===== src/rtl/counter_event_fifo.sv =====
// counter_event_fifo: turns rising edges of the counter's max/zero flags into
// typed events and buffers them in a first-word-fall-through FIFO with drop accounting.
module counter_event_fifo #(
    parameter int WIDTH = 16,
    parameter int DEPTH = 4
) (
    input  logic             clk,
    input  logic             rst_n,
    input  logic [WIDTH-1:0] count_out,
    input  logic             max_count,
    input  logic             zero_flag,
    output logic             ev_valid,
    input  logic             ev_ready,
    output logic [1:0]       ev_type,
    output logic [WIDTH-1:0] ev_value,
    output logic             overflow,
    output logic [7:0]       drop_cnt
);
    localparam int AW = $clog2(DEPTH);

    logic             max_q, zero_q;
    logic             rise_max, rise_zero, ev_new;
    logic             full, empty, push, pop, drop;
    logic [AW:0]      wr_ptr, rd_ptr;
    logic [1:0]       type_mem  [DEPTH];
    logic [WIDTH-1:0] value_mem [DEPTH];

    assign rise_max  = max_count & ~max_q;
    assign rise_zero = zero_flag & ~zero_q;
    assign ev_new    = rise_max | rise_zero;
    assign empty     = wr_ptr == rd_ptr;
    assign full      = (wr_ptr[AW] != rd_ptr[AW]) && (wr_ptr[AW-1:0] == rd_ptr[AW-1:0]);
    assign pop       = ev_valid & ev_ready;
    // A pop on the same edge frees a slot, so a full FIFO still accepts the event
    assign push      = ev_new & (~full | pop);
    assign drop      = ev_new & full & ~pop;

    assign ev_valid  = ~empty;
    assign ev_type   = empty ? 2'b00 : type_mem[rd_ptr[AW-1:0]];
    assign ev_value  = empty ? '0 : value_mem[rd_ptr[AW-1:0]];

    always_ff @(posedge clk or negedge rst_n) begin
        if (!rst_n) begin
            max_q    <= 1'b1;
            zero_q   <= 1'b1;
            wr_ptr   <= '0;
            rd_ptr   <= '0;
            overflow <= 1'b0;
            drop_cnt <= 8'd0;
        end else begin
            max_q    <= max_count;
            zero_q   <= zero_flag;
            wr_ptr   <= push ? wr_ptr + (AW+1)'(1) : wr_ptr;
            rd_ptr   <= pop ? rd_ptr + (AW+1)'(1) : rd_ptr;
            overflow <= overflow | drop;
            drop_cnt <= (drop && drop_cnt != 8'hFF) ? drop_cnt + 8'd1 : drop_cnt;
        end
    end

    always_ff @(posedge clk) begin
        if (push) begin
            type_mem[wr_ptr[AW-1:0]]  <= {rise_zero, rise_max};
            value_mem[wr_ptr[AW-1:0]] <= count_out;
        end
    end
endmodule


===== config.mk =====
export PLATFORM = asap7
export DESIGN_NAME = counter_event_fifo
export DESIGN_NICKNAME = d
export VERILOG_FILES = /design/src/rtl/counter_event_fifo.sv
export SDC_FILE = /design/constraint.sdc
export NUM_CORES = 1
export LEC_CHECK = 0
export ABC_AREA = 1
export BUFFER_PORTS_ARGS = -buffer_cell BUFx2_ASAP7_75t_R
export CAP_MARGIN = 5
export CORE_MARGIN = 1
export CORE_UTILIZATION = 60
export CORNER = TC
export DETAILED_ROUTE_END_ITERATION = 16
export PLACE_DENSITY = 0.79
export SYNTH_ARGS = -nofsm -noshare
export SYNTH_HDL_FRONTEND = slang
export SYNTH_SLANG_ARGS = --single-unit

===== constraint.sdc =====
# times in ps, capacitances in fF
create_clock -name clk -period 326 [get_ports clk]
set_input_delay 65.2 -clock clk [delete_from_list [all_inputs] [get_ports clk]]
set_output_delay 65.2 -clock clk [all_outputs]
set_load 10 [all_outputs]

==> reports/results.ini, run 1 <==
[status]
outcome = finished with violations
violations = setup timing

[cells_and_area]
multiInputGateArea_um2 = 38.6
fillers = 572
diodes = 0
final_core_util_pct = 69.6
drive_gt1_share_pct = 26.2
syn2layout_area_growth_pct = 12.4
nets = 608
register_area_um2 = 27.4

[power]
power_leakage_uw = 0.0644
powerDensity_mw_per_mm2 = 29500
vdd_drop_max_mv = 15.2

[floorplan]
dieArea_um2 = 171
start_util_pct = 61.9
dieWidth_um = 13.1
core-area_um2 = 119
die_h_um = 13.1
row_count = 40
pin_count = 49

[synthesis]
ys_warn_count = 1
syn-cell-area_um2 = 73.7
ys_ff_latch = 89
ys_top_cells_by_area = DFFHQNx1 29%, NAND3x1 16%, DFFASRHQNx1 8.7%
synth_top_area_share_pct = 28.5
avgSynthCellArea_um2 = 0.141
yosysUniqueCellTypes = 25
yosys.area.top_type = DFFHQNx1
synthCells = 523
seq_area_frac_synth_pct = 37.3

[timing]
hold_ws_ps = 5.05
tightest_slew_ps = 94.1
period_share_pct = 109
grt_setup_unrepaired = true
slew_violations = 0
skew_ps = 4.97
fin_ws_ps = -30.4
slew_headroom_pct = 70.6
min_period_ps = 356
finalSetupViolations = 19
max_freq_mhz = 2810
final_hold_viol_count = 0

[setup_path]
critPathKind = flop to primary output
end_kind = primary output
crit_fanout = 5
crit_path_start_kind = flop
crit_arrival_ps = 291
required_ps = 261

[global_route]
grt_usage_pct = 9.89
grt_pass1_vias = 4352
grt_max_degree = 33
grt_pass1_wl_mm = 2.12
grt_overflow = 0

[clocking]
h-tree-depth = 3
cts.sinks = 89
clockBufferDepth = 2
clk_pin_slew_ps = 28
cts-root-buf = BUFx4
cts_tree = done
cts_made_buffers = 9
clock_latency_ps = 65

[route]
drc = 0
wire_per_inst_um = 1.97
vias = 4670
drtIter0Drc = 109
vias_per_cell = 6.95
routed_wl_mm = 1.33
antenna_left = 0
drt_pre_antenna_iters = 3

[placed_design]
gp_congestion = 0.536
port_buffers = 48
hpwl_um = 892

[worst_hold_path]
hold_class = input pin to async pin

[run]
max-cap-violations = 0

[cell usage after synthesis (all sizes together)]
library cell  instances
BUF                  50
INV                  57
TIEHI                 1
NAND3                72
XNOR2                 4
OAI21                47
XOR2                 11
DFFHQN               72
NOR2                 12
NOR3                  1
AO22                 18
DFFASRHQN            17
OA21                 18
NAND2                53
AOI21                26
AND2                  8
AO21                 56
[through the flow]
step                      setup TNS, ps  area (µm²)  power, µW  instances  worst slack (ps)
after floorplan                       0        74.4       1850        539              4.05
after global placement                0        77.1       2010        637              8.09
after detailed placement              0        77.1       2030        637              2.88
after CTS                          -441        82.4       2430        669             -24.1
after global routing               -706        82.8       2510        672             -38.6
final                              -533        82.8       2440        672             -30.4
[path summary, 6_finish.rpt]
check | start | end | slack [ps] | depth (start not counted)
setup / recovery | rd_ptr[1] | ev_value[9] | -30 | 7
hold / removal | rst_n | drop_cnt[1] | 5 | 1
setup reg to reg | rd_ptr[0] | value_mem[1][11] | 13 | 9
hold reg to reg | value_mem[3][14] | value_mem[3][14] | 51 | 1
max in group asynchronous | rst_n | zero_q | 273 | 1
min in group clk | max_count | max_q | 15 | 2
[report_power, final]
| group | total [µW] | switching, µW | internal [µW] |
|---|---|---|---|
| Clock | 190 | 106 | 84.2 |
| Sequential | 688 | 104 | 584 |
| Combinational | 1560 | 912 | 652 |
[worst max-delay path, stage by stage (launching register included)]
cell	delay, ps
DFFASRHQNx1	63
BUFx3	24
BUFx6f	19
NOR2x2	18
BUFx6f	24
AO22x1	26
OA21x2	26
BUFx6f	23
[sequential cells by signal, indices dropped and copies added, names as in the netlist]
signal	cells
drop_cnt	8
max_q	1
overflow	1
rd_ptr	3
type_mem	8
value_mem	64
wr_ptr	3
zero_q	1
[kinds of logic after synthesis]
kind of cell    count (synthesis)  synth area share [%]
compound gates                165                  23.9
xor+xnor                       15                  3.31
buf+inv                       107                  10.6
flops                          89                  37.3
other cells                     1                0.0594
simple gates                  146                  24.9
[what timing repair did]
item / 4_1_cts / 5_1_grt
setup buffers: 11 / 2
gates cloned: 3 / 1
hold buffers: 2 / 0
setup endpoints to repair: 19 / 19
pin swaps: 3 / 8
resized for setup: 76 / 7
hold endpoints to repair: 2 / 0
[cell type report]
type	count	share of cell area (%)
Clock buffer	14	1.83
Multi-Input combinational cell	326	46.6
Timing Repair Buffer	87	11.4
Tap cell	80	2.82
Tie cell	17	0.898
Clock inverter	2	0.176
Sequential cell	89	33.1
Inverter	57	3.06
[per-layer routing]
layer / part of all wire (%) / GRT usage (%) / wire length, µm
M7: 0 / 0 / 0
M6: 0 / 0 / 0
M5: 3.2 / 2.95 / 43
M4: 7.9 / 2.40 / 105
M3: 52 / 20.7 / 690
M2: 37 / 22.1 / 488
[cell usage in the layout (no fill, tap or decap), types with 2 or more instances in the layout]
| cell | n |
|---|---|
| AND2x2 | 7 |
| AO21x1 | 56 |
| AO22x1 | 13 |
| AO22x2 | 5 |
| AOI21x1 | 26 |
| BUFx10 | 2 |
| BUFx2 | 34 |
| BUFx3 | 19 |
| BUFx4 | 9 |
| BUFx6f | 34 |
| DFFASRHQNx1 | 17 |
| DFFHQNx1 | 72 |
| INVx1 | 55 |
| INVx3 | 3 |
| NAND2x1 | 52 |
| NAND3x1 | 72 |
| NOR2x1 | 7 |
| NOR2x2 | 5 |
| OA21x2 | 18 |
| OAI21x1 | 47 |
| TIEHIx1 | 17 |
| XNOR2x2 | 4 |
| XOR2x1 | 2 |
| XOR2x2 | 9 |
(Power assumes the default switching activity.)
==> run 2: changes to the inputs <==
BUFFER_PORTS_ARGS = unset   (was -buffer_cell BUFx2_ASAP7_75t_R)
CORE_UTILIZATION = 63   (was 60)
DONT_BUFFER_PORTS = 1   (was unset)
PLACE_DENSITY = 0.78   (was 0.79)
==> reports/results.ini, run 2 (same netlist as run 1, synthesis figures left out) <==
[setup_path]
critPathKind = flop to primary output
rr_worst_depth = 8
end_kind = primary output
crit_arrival_ps = 286
reg2reg_to = wr_ptr[0]
crit_path_end = ev_value[6]
crit_fanout = 6
required_ps = 261
crit_path_start_kind = flop
reg2reg_slack_ps = 14
startpoint = rd_ptr[1]
reg2reg_from = rd_ptr[0]

[global_route]
grt_overflow = 0
grt_max_degree = 31
grt_pass1_vias = 4258
grt_usage_pct = 9.78
grt_pass1_wl_mm = 2.06

[cells_and_area]
syn2layout_area_growth_pct = 6.00
nets = 568
fillers = 584
diodes = 0
largest_reg_flops = 64
stdcell_count = 628
mostFrequentLayoutCells = 72 x NAND3x1, 72 x DFFHQNx1, 56 x AO21x1
drive_gt1_share_pct = 21.6

[clocking]
clk_pin_slew_ps = 26
h-tree-depth = 3
cts_tree = done
cts_made_buffers = 9
cts.sinks = 89
clock_latency_ps = 65
clockBufferDepth = 2
cts-root-buf = BUFx4

[timing]
fin_tns_setup_ps = -439
max_freq_mhz = 2850
final_hold_viol_count = 0
period_share_pct = 108
slew_headroom_pct = 61.7
min_period_ps = 351
grt_setup_unrepaired = true
fin_ws_ps = -25.1
skew_ps = 4.70
finalSetupViolations = 19
slew_violations = 0
tightest_slew_ps = 123

[floorplan]
dieWidth_um = 12.8
pin_count = 49
core-area_um2 = 113
dieArea_um2 = 164
start_util_pct = 65.1
die_h_um = 12.8
row_count = 39

[route]
dr_wl_m3_um = 645
vias_per_cell = 7.16
antenna_left = 0
routed_wl_mm = 1.27
wire_per_inst_um = 2.02
drc = 0
vias = 4496
drtIter0Drc = 87
m2_length_um = 457
wl_m4_um = 125
drt_pre_antenna_iters = 3

[power]
power_leakage_uw = 0.0580
powerDensity_mw_per_mm2 = 27900
vdd_drop_max_mv = 13.8

[status]
outcome = finished with violations
violations = setup timing

[placed_design]
gp_congestion = 0.535
hpwl_um = 851
port_buffers = 0
dp_cells = 593

[worst_hold_path]
hold_class = input pin to flop

[run]
max-cap-violations = 0

run 2: cell types whose count changed in the layout (fill, tap and decap cells not counted), sizes merged:
cell	before	now
BUF	101	58
INV	59	60
run 2: cell type report:
| cell class | instances | area, µm² | area share (%) |
|---|---|---|---|
| Tie cell | 17 | 0.744 | 0.952 |
| Clock buffer | 11 | 1.11 | 1.42 |
| Timing Repair Buffer | 47 | 5.09 | 6.52 |
| Multi-Input combinational cell | 326 | 38.7 | 49.5 |
| Tap cell | 78 | 2.27 | 2.91 |
| Inverter | 57 | 2.55 | 3.27 |
| Clock inverter | 3 | 0.219 | 0.280 |
| Sequential cell | 89 | 27.4 | 35.1 |
run 2: through the flow:
step / power, µW / cell area, µm² / hold WS [ps] / worst slack, ps / utilization [%]
after floorplan: 1850 / 74.4 / 38.5 / 4.05 / -
after global placement: 1930 / 74.1 / 39.7 / 31.2 / 65.4
after detailed placement: 1940 / 74.1 / 39.6 / 27.6 / 65.4
after CTS: 2150 / 77.0 / 3.02 / -29.7 / 68.0
after global routing: 2250 / 78.1 / 0.511 / -36.1 / 69.0
final: 2170 / 78.1 / 4.40 / -25.1 / 69.0
run 2: worst min path at each step:
stage,slack [ps],start,cells past startpoint,end
after detailed placement,40,rst_n,0,max_q
after global placement,40,rst_n,0,max_q
after CTS,3,count_out[4],2,value_mem[1][4]
final,4,count_out[0],2,value_mem[2][0]
after global routing,0.5,count_out[3],2,value_mem[0][3]
after floorplan,39,rst_n,0,max_q
run 2: worst max-delay path: stages (launching register included):
cell and delay, ps:
DFFASRHQNx1 65, BUFx3 30, BUFx6f 20, NOR2x2 14, BUFx6f 22, AO22x2 24
OA21x2 42
run 2: per-layer routing:
metal / track usage [%] / vias up / part of all wire, %
M6: 0 / 0 / 0
M5: 3.51 / 0 / 3.3
M1: - / 1746 / -
M3: 19.8 / 234 / 51
M4: 2.60 / 37 / 9.8
M2: 21.9 / 2479 / 36
M7: 0 / - / 0
run 2: power breakdown:
group          leakage, µW  internal [µW]  switching (µW)  total (µW)
clock              0.00151           62.3             106         168
combinational       0.0371            469             852        1320
sequential          0.0194            584             102         686
run 2: timing repair:
action                                  in CTS  in global routing
gates resized for setup                     14                 16
hold buffers                                 5                  4
pin swaps                                    3                 12
setup buffers                                8                  3
cloned                                       0                  1
hold endpoints to repair                    19                  4
endpoints found under the setup margin      19                 19
==> run 3: changes to the inputs <==
CORE_ASPECT_RATIO = 1.1   (was unset)
==> reports/results.ini, run 3 (same netlist as run 1, synthesis figures left out) <==
[setup_path]
crit_arrival_ps = 287
crit_fanout = 7
end_kind = primary output
path_buf_inv = 2
crit_path_start_kind = flop
required_ps = 261
critical-path-max-stage-delay_ps = 64
crit_family = flip-flops
slowest_stage = DFFASRHQNx1
cp_cell_sequence = BUFx3 -> XOR2x1 -> NOR2x2 -> NAND2x2 -> BUFx6f -> OA21x2
critPathKind = flop to primary output
reg2reg_slack_ps = -9

[floorplan]
die_h_um = 13.3
dieArea_um2 = 164
start_util_pct = 64.9
dieWidth_um = 12.3
row_count = 41
pin_count = 49
core-area_um2 = 114

[global_route]
grt_max_degree = 55
grt_usage_pct = 9.90
grt_pass1_wl_mm = 2.08
grt_overflow = 0
grt_pass1_vias = 4192

[power]
p_clk_share_pct = 8.2
vdd_drop_max_mv = 14.9
seqPwrFrac_pct = 30.7
powerDensity_mw_per_mm2 = 28400
power_frac_comb_pct = 61.1
power_leakage_uw = 0.0596
switchingPower_uw = 1080
intPower_uw = 1160
swShare_pct = 48.2
p_total_uw = 2240

[status]
outcome = finished with violations
violations = setup timing

[clocking]
clock_latency_ps = 64
cts_tree = done
clockBufferDepth = 2
h-tree-depth = 3
cts_made_buffers = 9
cts-root-buf = BUFx4
cts.sinks = 89
clk_pin_slew_ps = 27

[route]
antenna_left = 0
drc = 0
wire_per_inst_um = 2.07
drt_pre_antenna_iters = 4
vias = 4466
routed_wl_mm = 1.32
drtIter0Drc = 103
vias_per_cell = 7.03

[placed_design]
port_buffers = 0
gp_congestion = 0.554
place_ws_ps = 19.3
hpwl_um = 850
dp_cells = 595

[timing]
max_freq_mhz = 2840
final_hold_viol_count = 0
slew_headroom_pct = 62.0
grt_setup_unrepaired = true
period_share_pct = 108
fin_tns_setup_ps = -511
finalSetupViolations = 27
slew_violations = 0
skew_ps = 3.56
tightest_slew_ps = 121
min_period_ps = 352
hold_ws_ps = 3.69
fin_ws_ps = -26.4

[worst_hold_path]
hold_class = input pin to flop

[cells_and_area]
drive_gt1_share_pct = 22.2
stdcell_count = 635
mostFrequentLayoutCells = 72 x NAND3x1, 72 x DFFHQNx1, 56 x AO21x1
nets = 569
largest_reg_flops = 64
diodes = 0
fillers = 590
syn2layout_area_growth_pct = 7.36

[run]
max-cap-violations = 0

==> run 3: cell count changes in the layout (fill, tap and decap cells not counted), sizes merged <==
cell	before	now
INV	60	59
NOR2	12	14
BUF	58	60
==> run 3: timing repair <==
item,in CTS,in global routing
gates cloned,4,1
hold buffers,5,0
setup buffers,11,3
hold endpoints to repair,19,0
resized for setup,35,11
endpoints found under the setup margin,19,19
pin swaps,24,8
==> run 3: final timing paths <==
path / start / endpoint / depth (start not counted)
setup / recovery: rd_ptr[0] / ev_value[3] / 6
hold reg to reg: value_mem[3][4] / value_mem[3][4] / 1
max in group asynchronous: rst_n / zero_q / 1
min in group asynchronous: rst_n / rd_ptr[2] / 1
setup reg to reg: rd_ptr[1] / value_mem[0][9] / 9
hold / removal: count_out[2] / value_mem[3][2] / 2
==> run 3: cell type report <==
cell class | instances | area (µm²) | share of cell area (%)
clock inverters | 2 | 0.146 | 0.184
inverters | 57 | 2.54 | 3.21
flip-flops and latches | 89 | 27.4 | 34.7
tie cells | 17 | 0.744 | 0.940
repair buffers | 46 | 5.44 | 6.88
multi-input cells | 328 | 39.0 | 49.3
well taps | 82 | 2.39 | 3.02
clock buffers | 14 | 1.41 | 1.79
==> run 3: metrics by stage <==
step	util [%]	instance area, µm²
floorplan	-	74.4
global placement	65.2	74.1
detailed placement	65.2	74.1
CTS	69.0	78.4
global route	69.6	79.1
finish	69.6	79.1
==> run 3: worst register-to-register path, delay by kind of cell (launching register included) <==
kind            cells  stage delay [ps]
compound gates      2               91
xor+xnor            1               28
buf+inv             4              110
flops               1               65
simple gates        2               30
==> run 3: power by group through the flow <==
stage	clock [µW]	sequential, µW	combinational [µW]
2_1_floorplan	0	691	1160
3_3_place_gp	0	706	1220
3_5_place_dp	0	710	1230
4_1_cts	185	688	1340
5_1_grt	194	697	1420
6_report	184	688	1370
==> run 3: per-layer routing <==
| metal | up-vias | track usage, % | share of wire [%] | wire length (µm) |
|---|---|---|---|---|
| M7 | - | 0 | 0 | 0 |
| M4 | 41 | 2.28 | 8.7 | 115 |
| M3 | 220 | 20.6 | 51 | 672 |
| M1 | 1752 | - | - | - |
| M5 | 0 | 2.83 | 3.1 | 41 |
| M2 | 2453 | 22.5 | 37 | 485 |
| M6 | 0 | 0 | 0 | 0 |
